<file path="src/rtl/sliding_window_agg.sv">
`default_nettype none
// ============================================================================
//  Module   : sliding_window_agg
//  Purpose  : Event-driven sliding-window aggregator. Signed samples are
//             folded into a ring of NUM_BUCKETS time buckets, one bucket per
//             period of PERIOD_CYCLES enabled cycles. At every period tick the
//             aggregate (sum / count / max / min) over the whole ring is
//             registered out, the ring advances and the oldest bucket is
//             cleared to the identity value.
//  Ports    : clk        - system clock, rising edge
//             rst        - asynchronous active-high reset
//             en         - global enable; low holds all state
//             data_in    - signed sample
//             data_valid - sample present this cycle
//             win_out    - registered window aggregate (signed)
//             win_valid  - one-cycle pulse, win_out updated
//             win_full   - NUM_BUCKETS periods completed since reset
//             bucket_idx - index of the bucket currently accumulating
//  Revision : 1.0 - initial release
// ============================================================================
module sliding_window_agg #(
  parameter int DATA_W        = 64,
  parameter int NUM_BUCKETS   = 2,
  parameter int PERIOD_CYCLES = 10,
  parameter int MODE          = 0,
  localparam int IDX_W        = (NUM_BUCKETS > 1) ? $clog2(NUM_BUCKETS) : 1
) (
  input  logic              clk,
  input  logic              rst,
  input  logic              en,
  input  logic [DATA_W-1:0] data_in,
  input  logic              data_valid,
  output logic [DATA_W-1:0] win_out,
  output logic              win_valid,
  output logic              win_full,
  output logic [IDX_W-1:0]  bucket_idx
);

  localparam int c_TMR_W  = $clog2(PERIOD_CYCLES);
  localparam int c_FILL_W = $clog2(NUM_BUCKETS + 1);

  localparam logic [c_TMR_W-1:0]  c_TMR_LAST  = c_TMR_W'(PERIOD_CYCLES - 1);
  localparam logic [IDX_W-1:0]    c_IDX_LAST  = IDX_W'(NUM_BUCKETS - 1);
  localparam logic [c_FILL_W-1:0] c_FILL_FULL = c_FILL_W'(NUM_BUCKETS);

  // Identity element of the selected reduction: most negative value for max,
  // most positive value for min, zero for sum and count.
  localparam logic [DATA_W-1:0] c_IDENT =
      (MODE == 2) ? {1'b1, {(DATA_W-1){1'b0}}} :
      (MODE == 3) ? {1'b0, {(DATA_W-1){1'b1}}} :
                    {DATA_W{1'b0}};

  // Combines two partial aggregates (bucket-to-bucket). Count buckets hold
  // counts, so they combine by addition just like sum buckets.
  function automatic logic [DATA_W-1:0] f_comb(input logic [DATA_W-1:0] a,
                                               input logic [DATA_W-1:0] b);
    logic [DATA_W-1:0] r;
    case (MODE)
      2:       r = ($signed(b) > $signed(a)) ? b : a;
      3:       r = ($signed(b) < $signed(a)) ? b : a;
      default: r = a + b;
    endcase
    return r;
  endfunction

  // Folds one raw sample into a bucket. Count ignores the sample value.
  function automatic logic [DATA_W-1:0] f_op(input logic [DATA_W-1:0] acc,
                                             input logic [DATA_W-1:0] smp);
    logic [DATA_W-1:0] r;
    if (MODE == 1) r = acc + DATA_W'(1);
    else           r = f_comb(acc, smp);
    return r;
  endfunction

  logic [DATA_W-1:0]   r_bucket [NUM_BUCKETS];
  logic [c_TMR_W-1:0]  r_tmr;
  logic [IDX_W-1:0]    r_idx;
  logic [c_FILL_W-1:0] r_fill;
  logic [DATA_W-1:0]   r_win_out;
  logic                r_win_valid;

  logic                w_tick;
  logic                w_sample;
  logic [IDX_W-1:0]    w_idx_nxt;
  logic [c_FILL_W-1:0] w_fill_nxt;
  logic [DATA_W-1:0]   w_cur_old;
  logic [DATA_W-1:0]   w_cur_new;
  logic [DATA_W-1:0]   w_agg;

  assign w_tick     = en && (r_tmr == c_TMR_LAST);
  assign w_sample   = en && data_valid;
  assign w_idx_nxt  = (r_idx == c_IDX_LAST) ? '0 : r_idx + 1'b1;
  assign w_fill_nxt = (r_fill == c_FILL_FULL) ? r_fill : r_fill + 1'b1;

  // Current bucket read through a compare-select so the index never has to
  // address beyond the ring when NUM_BUCKETS is not a power of two.
  always_comb begin
    w_cur_old = c_IDENT;
    for (int i = 0; i < NUM_BUCKETS; i++) begin
      if (IDX_W'(i) == r_idx) w_cur_old = r_bucket[i];
    end
  end

  assign w_cur_new = w_sample ? f_op(w_cur_old, data_in) : w_cur_old;

  // Window reduction. The current bucket enters with this cycle's sample
  // already folded in, so an event on the tick cycle lands in the closing
  // period.
  always_comb begin
    w_agg = c_IDENT;
    for (int i = 0; i < NUM_BUCKETS; i++) begin
      w_agg = f_comb(w_agg, (IDX_W'(i) == r_idx) ? w_cur_new : r_bucket[i]);
    end
  end

  always_ff @(posedge clk or posedge rst) begin
    if (rst) begin
      for (int i = 0; i < NUM_BUCKETS; i++) r_bucket[i] <= c_IDENT;
      r_tmr       <= '0;
      r_idx       <= '0;
      r_fill      <= '0;
      r_win_out   <= '0;
      r_win_valid <= 1'b0;
    end else begin
      r_win_valid <= 1'b0;
      if (en) begin
        r_tmr <= w_tick ? '0 : r_tmr + 1'b1;
        // Eviction wins over accumulation: with a single bucket the closing
        // and the newly opened bucket are the same storage.
        for (int i = 0; i < NUM_BUCKETS; i++) begin
          if (w_tick && (IDX_W'(i) == w_idx_nxt))
            r_bucket[i] <= c_IDENT;
          else if (IDX_W'(i) == r_idx)
            r_bucket[i] <= w_cur_new;
        end
        if (w_tick) begin
          r_idx       <= w_idx_nxt;
          r_win_out   <= w_agg;
          r_win_valid <= 1'b1;
          r_fill      <= w_fill_nxt;
        end
      end
    end
  end

  assign win_out    = r_win_out;
  // A pending pulse is suppressed while the block is disabled.
  assign win_valid  = r_win_valid && en;
  assign win_full   = (r_fill == c_FILL_FULL);
  assign bucket_idx = r_idx;

endmodule
`default_nettype wire

</file>
<file path="config.mk">
export PLATFORM = asap7
export DESIGN_NAME = sliding_window_agg
export DESIGN_NICKNAME = d
export VERILOG_FILES = /design/src/rtl/sliding_window_agg.sv
export SDC_FILE = /design/constraint.sdc
export NUM_CORES = 1
export LEC_CHECK = 0
export BUFFER_PORTS_ARGS = -buffer_cell BUFx2_ASAP7_75t_R
export CAP_MARGIN = 10
export CORE_MARGIN = 0.5
export CORE_UTILIZATION = 50
export CORNER = TC
export CTS_BUF_LIST = BUFx16f_ASAP7_75t_R
export CTS_CLUSTER_DIAMETER = 20
export DETAILED_ROUTE_END_ITERATION = 16
export PLACE_DENSITY_LB_ADDON = 0.15
export SYNTH_ARGS = -nofsm -noshare
export SYNTH_HDL_FRONTEND = slang
export SYNTH_SLANG_ARGS = --single-unit
</file>
<file path="constraint.sdc">
# times in ps, capacitances in fF
create_clock -name clk -period 985 [get_ports clk]
set_input_delay 98.5 -clock clk [delete_from_list [all_inputs] [get_ports clk]]
set_output_delay 98.5 -clock clk [all_outputs]
set_load 10 [all_outputs]
</file>
==> results.json, run 1 <==
{
  "drive_gt1_share_pct": 40.4,
  "numCtsBuffers": 17,
  "finalPower_mw": 4.40,
  "cts_tree": "built",
  "cts_buffer_depth": 2,
  "clk_latency_ps": 72,
  "pin_count": 135,
  "whs_ps": 36.1,
  "yosysWarnings": 1,
  "slew_violations": 0,
  "worstPathRequired_ps": 1033,
  "sequentialPowerShare_pct": 11.4,
  "avgRoutedWirePerCell_microns": 3.22,
  "finish.instance_area_sq_um": 417,
  "ys_ff_latch": 200,
  "via_per_inst": 9.26,
  "peakVddDrop_mv": 3.29,
  "r2r-start": "bucket_idx$_DFFE_PP0P_",
  "startpoint_type": "flip-flop",
  "layout.nets": 3435,
  "vias": 33653,
  "combPwrFrac_pct": 83.0,
  "syn-cell-area_sq_um": 392,
  "dp_hpwl_microns": 9220,
  "port_buffers": 134,
  "syn_area_per_cell_sq_um": 0.124,
  "gp_congestion": 0.645,
  "area_growth_pct": 6.54,
  "diodes": 0,
  "rrSetupSlack_ps": 92,
  "die_h_microns": 29.0,
  "grt_pass1_vias": 27917,
  "dpl_worst_slack_ps": 143,
  "core-area_sq_um": 776,
  "cp_data_arrival_time_ps": 941,
  "hold_path_class": "input pin to asynchronous set/reset pin",
  "wl_m2_microns": 4440,
  "tns_ps": 0,
  "grt_max_degree": 127,
  "end_kind": "flip-flop",
  "power_density_nw_per_um2": 10600,
  "synth_area_leaders": "DFFASRHQNx1 19%, XNOR2x2 8.1%, AND2x2 6.3%",
  "status": "finished, final reports clean",
  "wirelength_microns": 11700,
  "reg2regPathDepth": 20,
  "internal_power_mw": 2.16,
  "post_cts_resized": 0,
  "p_leak_nw": 303,
  "p_sw_mw": 2.25,
  "route.m3.wl_microns": 5120,
  "synth_ff_type": "DFFASRHQNx1",
  "drt_iter0_markers": 710,
  "finalCriticalPeriod_ps": 893,
  "grt_use_total_pct": 16.3,
  "fin_crit_sh_pct": 90.7,
  "synth_area_leader_cell": "DFFASRHQNx1",
  "drcViolationCount": 0,
  "r2r_end": "win_out[61]$_DFFE_PP0P_",
  "max-slew-margin-rel_pct": 27.6,
  "synth-async-reset-ratio_pct": 100,
  "max_clock_freq_mhz": 1120,
  "h-tree-depth": 4,
  "cts_root_buf": "BUFx16f",
  "dpl-instance-area_sq_um": 408,
  "dr_wl_m4_microns": 1940,
  "crit_path_max_fanout": 81,
  "first_pass_iters": 6,
  "swShare_pct": 51.0,
  "start_util_pct": 50.4,
  "finalHoldViolations": 0,
  "syn-instance-count": 3145,
  "rsz0062_at_grt": "no",
  "cap_violations": 0,
  "seq_area_frac_synth_pct": 19.4,
  "setup_viol_count_final": 0,
  "crit_type": "flip-flop to flip-flop",
  "detail-route-antenna-nets": 0,
  "cts_setup_buffers": 0,
  "clk_pin_slew_ps": 15,
  "ctsHoldBuffers": 0,
  "grt_pass1_wl_microns": 16700,
  "grt-ovfl-total": 0,
  "synth_top_area_share_pct": 19.4,
  "fp.dieW_microns": 29.0,
  "setup_slack_ps": 92.0,
  "dieArea_sq_um": 840,
  "cts_sinks": 200,
  "rows": 103,
  "tightestPinTransition_ps": 232,
  "ys_types": 50,
  "clock_power_share_pct": 5.6,
  "fin_worst_skew_ps": 14.0
}
[cell usage in the layout (no fill, tap or decap), types with 10 or more instances in the layout]
cell           n
AOI21x1       67
AND3x1       154
MAJx2        106
AO211x2       28
OR3x1         92
BUFx3         20
OR5x1         15
AND2x2       280
BUFx2        133
AO31x2        50
OAI22x1       54
OA31x2        21
AOI211x1      28
AND4x1        95
NAND2x1      207
BUFx16f       17
DFFASRHQNx1  200
AO22x1        43
OAI21x1       57
OA211x2      128
AND5x1        17
NOR2x1        63
INVx1        242
AO221x1       42
AO32x1        53
AOI221x1      10
NAND3x1       13
NOR3x1        21
OR4x1         61
OR2x2         59
AO21x1       264
XNOR2x2      198
TIEHIx1      200
XOR2x2        86
OA21x2       196
[power by group through the flow]
stage	sequential, mW	clock, mW	combinational, mW
detailed placement	0.504	0	3.59
floorplan	0.481	0	3.15
global route	0.508	0.256	3.76
finish	0.501	0.245	3.66
CTS	0.499	0.248	3.60
global placement	0.501	0	3.56
[through the flow]
stage	util [%]	std cells
floorplan	-	3344
finish	53.7	3636
CTS	53.7	3635
global placement	52.6	3603
detailed placement	52.6	3603
global route	53.7	3636
[cell type report]
class                      count  area (sq um)
clock buffer                  17          5.45
sequential                   200          75.8
tap                          258          7.52
inverter                     245          10.8
clock inverter                15          3.24
fill                        4141           359
multi-input combinational   2539           292
tie                          200          8.75
timing repair buffer         162          13.2
[synth_stat cells (4+ instances only)]
master and n:
MAJx2 106, OA211x2 128, AOI21x1 67, NOR3x1 21
NAND3x1 13, NAND2x1 207, AND2x2 280, XNOR2x2 198
OR5x1 15, BUFx6f 4, AND4x1 95, BUFx3 10
AO21x1 264, OA21x2 196, OA33x2 5, OR4x1 61
AOI221x1 10, AO32x1 53, OA31x2 21, AND3x1 154
DFFASRHQNx1 200, AO22x1 43, NOR2x1 63, AO31x2 50
OAI22x1 54, OR2x2 59, AO221x1 42, AOI22x1 6
INVx1 244, AOI211x1 28, BUFx2 142, OR3x1 92
OAI21x1 57, XNOR2x1 4, AO211x2 28, AND5x1 17
XOR2x2 86
[registers in the layout (all words and copies together), names as in the netlist]
signal / flops
bucket_idx: 1
r_bucket: 128
r_fill: 2
r_tmr: 4
r_win_valid: 1
win_out: 64
[worst max-delay path by stage]
stage | startpoint | to | slack, ps
finish | bucket_idx$_DFFE_PP0P_ | win_out[61]$_DFFE_PP0P_ | 92
global route | bucket_idx$_DFFE_PP0P_ | win_out[61]$_DFFE_PP0P_ | 81
CTS | bucket_idx$_DFFE_PP0P_ | win_out[63]$_DFFE_PP0P_ | 136
detailed placement | bucket_idx$_DFFE_PP0P_ | win_out[60]$_DFFE_PP0P_ | 143
global placement | bucket_idx$_DFFE_PP0P_ | win_out[63]$_DFFE_PP0P_ | 152
floorplan | bucket_idx$_DFFE_PP0P_ | win_out[60]$_DFFE_PP0P_ | 231
[worst max-delay path, cell delays in order, from the launching register on]
cell and delay (ps):
DFFASRHQNx1 75, BUFx3 38, BUFx6f 30, NAND2x1 61
OAI21x1 25, XNOR2x2 49, AND4x1 57, AND4x1 36
AO221x1 54, AOI211x1 29, OR4x1 49, NOR2x2 25
XOR2x2 40, AND4x1 44, AND2x2 28, AND3x1 26
AO211x2 30, AO221x1 31, AO221x1 31, XNOR2x1 23
OA21x2 22
[metal layers]
layer / up-vias / part of all wire [%] / global-route usage, %
M1: 11720 / - / -
M2: 18770 / 38 / 42.1
M3: 2946 / 44 / 29.3
M4: 205 / 17 / 6.64
M5: 10 / 1.7 / 2.39
M6: 2 / 0.11 / 0
M7: - / 0 / 0
[logic make-up (layout without fill, tap and decap cells)]
| kind of cell | after synthesis | in the layout | synth area share [%] |
|---|---|---|---|
| compound gates | 1061 | 1061 | 33.5 |
| xor+xnor | 290 | 290 | 11.9 |
| fa+ha+maj | 108 | 108 | 3.66 |
| buf+inv | 405 | 439 | 5.95 |
| flops | 200 | 200 | 19.4 |
| other cells | 1 | 200 | 0.0112 |
| simple gates | 1080 | 1080 | 25.6 |
Power figures use the tool's default switching activity.
==> run 2: changes to the inputs <==
--- a/config.mk
+++ b/config.mk
@@ -8,12 +8,13 @@
 export BUFFER_PORTS_ARGS = -buffer_cell BUFx2_ASAP7_75t_R
 export CAP_MARGIN = 10
 export CORE_MARGIN = 0.5
-export CORE_UTILIZATION = 50
+export CORE_UTILIZATION = 55
 export CORNER = TC
 export CTS_BUF_LIST = BUFx16f_ASAP7_75t_R
 export CTS_CLUSTER_DIAMETER = 20
 export DETAILED_ROUTE_END_ITERATION = 16
 export PLACE_DENSITY_LB_ADDON = 0.15
+export SETUP_SLACK_MARGIN = 5.0
 export SYNTH_ARGS = -nofsm -noshare
 export SYNTH_HDL_FRONTEND = slang
 export SYNTH_SLANG_ARGS = --single-unit
==> run 2 against run 1 <==
Utilization increased by 5.4 points. Die area down 8.8%. Clock skew down 3.8 ps. Non-clock buffer count up 2. Critical path depth fell by 1. Hold slack improved by 8.8 ps. Setup slack improved by 31 ps. Sequential share of layout area hardly changed.
==> results.json, run 2 (synthesis results as in run 1) <==
{
  "finalCriticalPeriod_ps": 862,
  "cp_top_family": "simple AND/OR/NAND/NOR gates",
  "combPwrFrac_pct": 83.0,
  "whs_ps": 44.9,
  "seq_area_sq_um": 75.8,
  "largest-register": "r_bucket",
  "start_util_pct": 55.6,
  "setup_viol_count_final": 0,
  "crit_path_max_fanout": 81,
  "crit_type": "flip-flop to flip-flop",
  "worst-path-buf-inv": 1,
  "grt_pass1_vias": 27776,
  "peakVddDrop_mv": 3.91,
  "via_per_inst": 9.19,
  "port_buffers": 134,
  "finish.instance_area_sq_um": 417,
  "dieArea_sq_um": 766,
  "detail-route-antenna-nets": 0,
  "clk_pin_slew_ps": 18,
  "cts_buffer_depth": 2,
  "tns_ps": 0,
  "finalHoldViolations": 0,
  "cts_tree": "built",
  "dp_hpwl_microns": 9040,
  "core-area_sq_um": 704,
  "grt_pass1_wl_microns": 16500,
  "max_clock_freq_mhz": 1160,
  "numCtsBuffers": 17,
  "gp_congestion": 0.665,
  "slew_violations": 0,
  "cts_root_buf": "BUFx16f",
  "pin_count": 135,
  "drive_gt1_share_pct": 40.4,
  "max_stage_delay_ps": 76,
  "layout.nets": 3437,
  "h-tree-depth": 4,
  "internal_power_mw": 2.16,
  "crit_chain": "BUFx6f > NAND2x1 > OAI21x1 > XNOR2x2 > AND4x1 > AND2x2 > AND2x2 > AND4x1 > OR5x1 > NAND2x1 > OR4x1 > XOR2x2 > AND2x2 > AND3x1 > AND4x1 > AO21x1 > OA21x2 > XNOR2x1 > OA21x2",
  "area_growth_pct": 6.40,
  "grt-ovfl-total": 0,
  "layout_commonest_cell": "AND2x2",
  "sequentialPowerShare_pct": 11.3,
  "max-slew-margin-rel_pct": 16.0,
  "hold_path_class": "input pin to asynchronous set/reset pin",
  "setup_slack_ps": 123,
  "clock_power_share_pct": 5.7,
  "multi_input_area_sq_um": 292,
  "clk_latency_ps": 69,
  "diodes": 0,
  "status": "finished, final reports clean",
  "dpl-instance-area_sq_um": 408,
  "wirelength_microns": 11500,
  "die_h_microns": 27.7,
  "cts_sinks": 200,
  "final_cell_mix": "280 x AND2x2, 264 x AO21x1, 243 x INVx1",
  "placedCellCount": 3594,
  "dpl_worst_slack_ps": 159,
  "p_leak_nw": 303,
  "finalPower_mw": 4.41,
  "worstPathRequired_ps": 1030,
  "fin_worst_skew_ps": 10.2,
  "first_pass_iters": 6,
  "drt_iter0_markers": 961,
  "swShare_pct": 51.1,
  "crit_slowest_cell": "DFFASRHQNx1",
  "rsz0062_at_grt": "no",
  "finalNonFillerCells": 3626,
  "nFillCells": 3809,
  "grt_use_total_pct": 17.5,
  "cts_setup_buffers": 0,
  "cp_data_arrival_time_ps": 906,
  "largest_register_ffs": 128,
  "ctsHoldBuffers": 0,
  "tightestPinTransition_ps": 269,
  "fin_util_pct": 59.1,
  "fin_crit_sh_pct": 87.5,
  "startpoint_type": "flip-flop",
  "power_density_nw_per_um2": 10600,
  "grt_max_degree": 84,
  "avgRoutedWirePerCell_microns": 3.17,
  "p_sw_mw": 2.25,
  "rows": 98,
  "end_kind": "flip-flop",
  "cap_violations": 0,
  "fp.dieW_microns": 27.7,
  "post_cts_resized": 0,
  "drcViolationCount": 0,
  "vias": 33341
}
-- run 2: changes by cell type in the layout (fill, tap and decap cells not counted) --
cell          before  now
BUFx6f             6   10
CKINVDCx6p67       2    0
INVx1            242  243
BUFx24             1    0
CKINVDCx8          1    2
CKINVDCx10         0    2
INVx2              3    2
CKINVDCx5p33       5    3
BUFx10             2    1
INVx8              0    2
INVx3              2    1
-- run 2: routing by layer --
layer / global-route usage [%] / vias to the layer above / routed length [microns]
M4: 8.20 / 217 / 2080
M6: 0 / 0 / 9
M5: 2.35 / 4 / 184
M3: 32.0 / 2971 / 5110
M1: - / 11725 / -
M2: 43.9 / 18424 / 4120
M7: 0 / - / 0
-- run 2: power groups by stage --
stage          Clock [mW]  Sequential (mW)  Combinational, mW
6_report            0.252            0.499               3.66
5_1_grt             0.261            0.506               3.75
4_1_cts             0.253            0.497               3.60
3_5_place_dp            0            0.502               3.59
3_3_place_gp            0            0.499               3.55
2_1_floorplan           0            0.481               3.15
-- run 2: cell type report --
class                      instances  share of cell area, %
multi-input combinational       2539                   70.2
sequential                       200                   18.2
timing repair buffer             164                   3.15
inverter                         245                   2.59
tie                              200                   2.10
tap                              246                   1.72
clock buffer                      17                   1.31
clock inverter                    15                  0.749
-- run 2: path summary, 6_finish.rpt --
kind                                          from                       end  slack, ps  cells after the start
min in group clk           r_bucket[2]$_DFFE_PP0P_   r_bucket[2]$_DFFE_PP0P_         58                      1
setup reg to reg            bucket_idx$_DFFE_PP0P_   win_out[63]$_DFFE_PP0P_        123                     19
max in group asynchronous                      rst  r_bucket[41]$_DFFE_PP0P_        754                      3
setup / recovery            bucket_idx$_DFFE_PP0P_   win_out[63]$_DFFE_PP0P_        123                     19
hold reg to reg            r_bucket[2]$_DFFE_PP0P_   r_bucket[2]$_DFFE_PP0P_         58                      1
hold / removal                                 rst     r_win_valid$_DFF_PP0_         45                      2
-- run 2: worst register-to-register path, stage delays in order (launching register included) --
cell and delay [ps]:
DFFASRHQNx1 76, BUFx6f 37, NAND2x1 145, OAI21x1 28, XNOR2x2 50, AND4x1 58, AND2x2 38, AND2x2 27
AND4x1 43, OR5x1 31, NAND2x1 10, OR4x1 57, XOR2x2 53, AND2x2 27, AND3x1 39, AND4x1 35
AO21x1 20, OA21x2 23, XNOR2x1 21, OA21x2 22
==> run 3: changes to the inputs <==
==> constraint.sdc (replaced) <==
# times in ps, capacitances in fF
create_clock -name clk -period 800 [get_ports clk]
set_input_delay 80 -clock clk [delete_from_list [all_inputs] [get_ports clk]]
set_output_delay 80 -clock clk [all_outputs]
set_load 10 [all_outputs]
==> run 3 against run 2 <==
The flow now finishes with violations (negative setup slack). Cell count is 3.5% higher. Power is 29% higher. Sequential share of layout area is 0.60 points lower. Register-to-register slack worse by 130 ps. Die area stayed put. First-iteration DRC count is 8.1% higher. Sequential power is 25% higher. Critical path depth is 1 higher. Utilization is 2.0 points higher. Hold slack better by 0.56 ps. Wire length is 4.7% higher.
==> results.json, run 3 (synthesis results as in run 1) <==
{
  "status": "finished with violations",
  "failed_checks": "negative setup slack",
  "dr_wl_m4_microns": 2220,
  "finalNonFillerCells": 3752,
  "fin_worst_skew_ps": 9.23,
  "hold_path_class": "input pin to asynchronous set/reset pin",
  "swShare_pct": 50.3,
  "wirelength_microns": 12000,
  "route.m3.wl_microns": 5350,
  "power_density_nw_per_um2": 13200,
  "tightestPinTransition_ps": 235,
  "whs_ps": 45.5,
  "grt_max_degree": 91,
  "largest_register_ffs": 128,
  "max_clock_freq_mhz": 1240,
  "fp.dieW_microns": 27.7,
  "startpoint_type": "flip-flop",
  "r2r_end": "win_out[63]$_DFFE_PP0P_",
  "nFillCells": 3847,
  "cts_sinks": 200,
  "crit_type": "flip-flop to flip-flop",
  "slew_violations": 0,
  "setup_slack_ps": -6.08,
  "dieArea_sq_um": 766,
  "diodes": 0,
  "clock_power_share_pct": 5.5,
  "first_pass_iters": 5,
  "crit_slowest_cell": "DFFASRHQNx1",
  "die_h_microns": 27.7,
  "rrSetupSlack_ps": -6,
  "fin_util_pct": 61.2,
  "avgRoutedWirePerCell_microns": 3.21,
  "start_util_pct": 55.6,
  "grt_pass1_wl_microns": 17200,
  "crit_chain": "BUFx6f > BUFx10 > NAND2x2 > OA21x2 > XOR2x2 > AND4x1 > AND2x2 > AND2x2 > AND4x1 > OR5x1 > NAND2x1 > OR4x1 > XOR2x2 > AND2x2 > AND3x1 > AND4x1 > AO21x1 > OA21x2 > XNOR2x1 > OA21x2",
  "finalCriticalPeriod_ps": 806,
  "finalHoldViolations": 0,
  "dp_hpwl_microns": 9460,
  "reg2regPathDepth": 20,
  "area_growth_pct": 10.0,
  "cp_top_family": "simple AND/OR/NAND/NOR gates",
  "pin_count": 135,
  "grt_pass1_vias": 28846,
  "placedCellCount": 3675,
  "drive_gt1_share_pct": 43.9,
  "combPwrFrac_pct": 83.5,
  "cp_data_arrival_time_ps": 853,
  "layout_commonest_cell": "AND2x2",
  "final_cell_mix": "279 x AND2x2, 254 x AO21x1, 244 x INVx1",
  "grt-ovfl-total": 0,
  "clk_latency_ps": 70,
  "gp_congestion": 0.668,
  "worst-path-buf-inv": 2,
  "rows": 98,
  "vias": 34556,
  "cts_buffer_depth": 2,
  "p_leak_nw": 324,
  "max-slew-margin-rel_pct": 26.6,
  "layout.nets": 3563,
  "setup_viol_count_final": 4,
  "end_kind": "flip-flop",
  "internal_power_mw": 2.82,
  "drcViolationCount": 0,
  "h-tree-depth": 4,
  "numCtsBuffers": 17,
  "max_stage_delay_ps": 73,
  "via_per_inst": 9.21,
  "clk_pin_slew_ps": 18,
  "fin_crit_sh_pct": 101,
  "peakVddDrop_mv": 4.55,
  "cap_violations": 0,
  "cts_root_buf": "BUFx16f",
  "drt_iter0_markers": 1039,
  "largest-register": "r_bucket",
  "crit_path_max_fanout": 90,
  "port_buffers": 134,
  "sequentialPowerShare_pct": 11.0,
  "core-area_sq_um": 704,
  "detail-route-antenna-nets": 0,
  "wl_m2_microns": 4220,
  "p_sw_mw": 2.86,
  "cts_tree": "built",
  "grt_use_total_pct": 18.3,
  "r2r-start": "bucket_idx$_DFFE_PP0P_",
  "worstPathRequired_ps": 847
}
==> run 3: how the worst max path moves through the flow <==
stage	start	endpoint	depth (start not counted)
6_report	bucket_idx$_DFFE_PP0P_	win_out[63]$_DFFE_PP0P_	20
5_1_grt	bucket_idx$_DFFE_PP0P_	win_out[61]$_DFFE_PP0P_	20
4_1_cts	bucket_idx$_DFFE_PP0P_	win_out[61]$_DFFE_PP0P_	20
3_5_place_dp	bucket_idx$_DFFE_PP0P_	win_out[63]$_DFFE_PP0P_	20
3_3_place_gp	bucket_idx$_DFFE_PP0P_	win_out[63]$_DFFE_PP0P_	20
2_1_floorplan	bucket_idx$_DFFE_PP0P_	win_out[60]$_DFFE_PP0P_	23
==> run 3: per-stage QoR <==
stage | area, sq um | power [mW] | worst slack (ps) | TNS (ps)
5_1_grt | 431 | 5.82 | -7.21 | -23.8
6_report | 431 | 5.68 | -6.08 | -17.7
2_1_floorplan | 400 | 4.47 | 45.7 | 0
3_5_place_dp | 415 | 5.18 | 8.28 | 0
3_3_place_gp | 415 | 5.13 | 15.7 | 0
4_1_cts | 424 | 5.50 | 11.2 | 0
==> run 3: layer usage <==
layer	global-route usage, %	part of all wire [%]	up-vias
M3	33.2	44	3179
M1	-	-	11977
M7	0	0	-
M4	8.90	18	238
M5	2.92	2.1	8
M2	45.4	35	19154
M6	0	0.033	0
==> run 3: final cells by class <==
type | count | area, sq um | area share (%)
clock buffers | 17 | 5.45 | 1.27
multi-input cells | 2539 | 294 | 68.4
clock inverters | 15 | 3.13 | 0.728
tie cells | 200 | 8.75 | 2.03
repair buffers | 290 | 24.9 | 5.79
inverters | 245 | 11.1 | 2.57
well taps | 246 | 7.17 | 1.67
flip-flops and latches | 200 | 75.8 | 17.6
==> run 3: power by group through the flow <==
| stage | logic [mW] | clock network [mW] | registers [mW] |
|---|---|---|---|
| 5_1_grt | 4.86 | 0.324 | 0.633 |
| 6_report | 4.74 | 0.313 | 0.625 |
| 4_1_cts | 4.57 | 0.314 | 0.614 |
| 2_1_floorplan | 3.88 | 0 | 0.592 |
| 3_3_place_gp | 4.52 | 0 | 0.617 |
| 3_5_place_dp | 4.56 | 0 | 0.620 |
==> run 3: repair_timing <==
| action | CTS | global route |
|---|---|---|
| hold buffers | 0 | 0 |
| pin swaps | 0 | 49 |
| setup endpoints to repair | 1 | 18 |
| resized for setup | 1 | 62 |
| gates cloned | 0 | 1 |
| setup buffers | 0 | 44 |
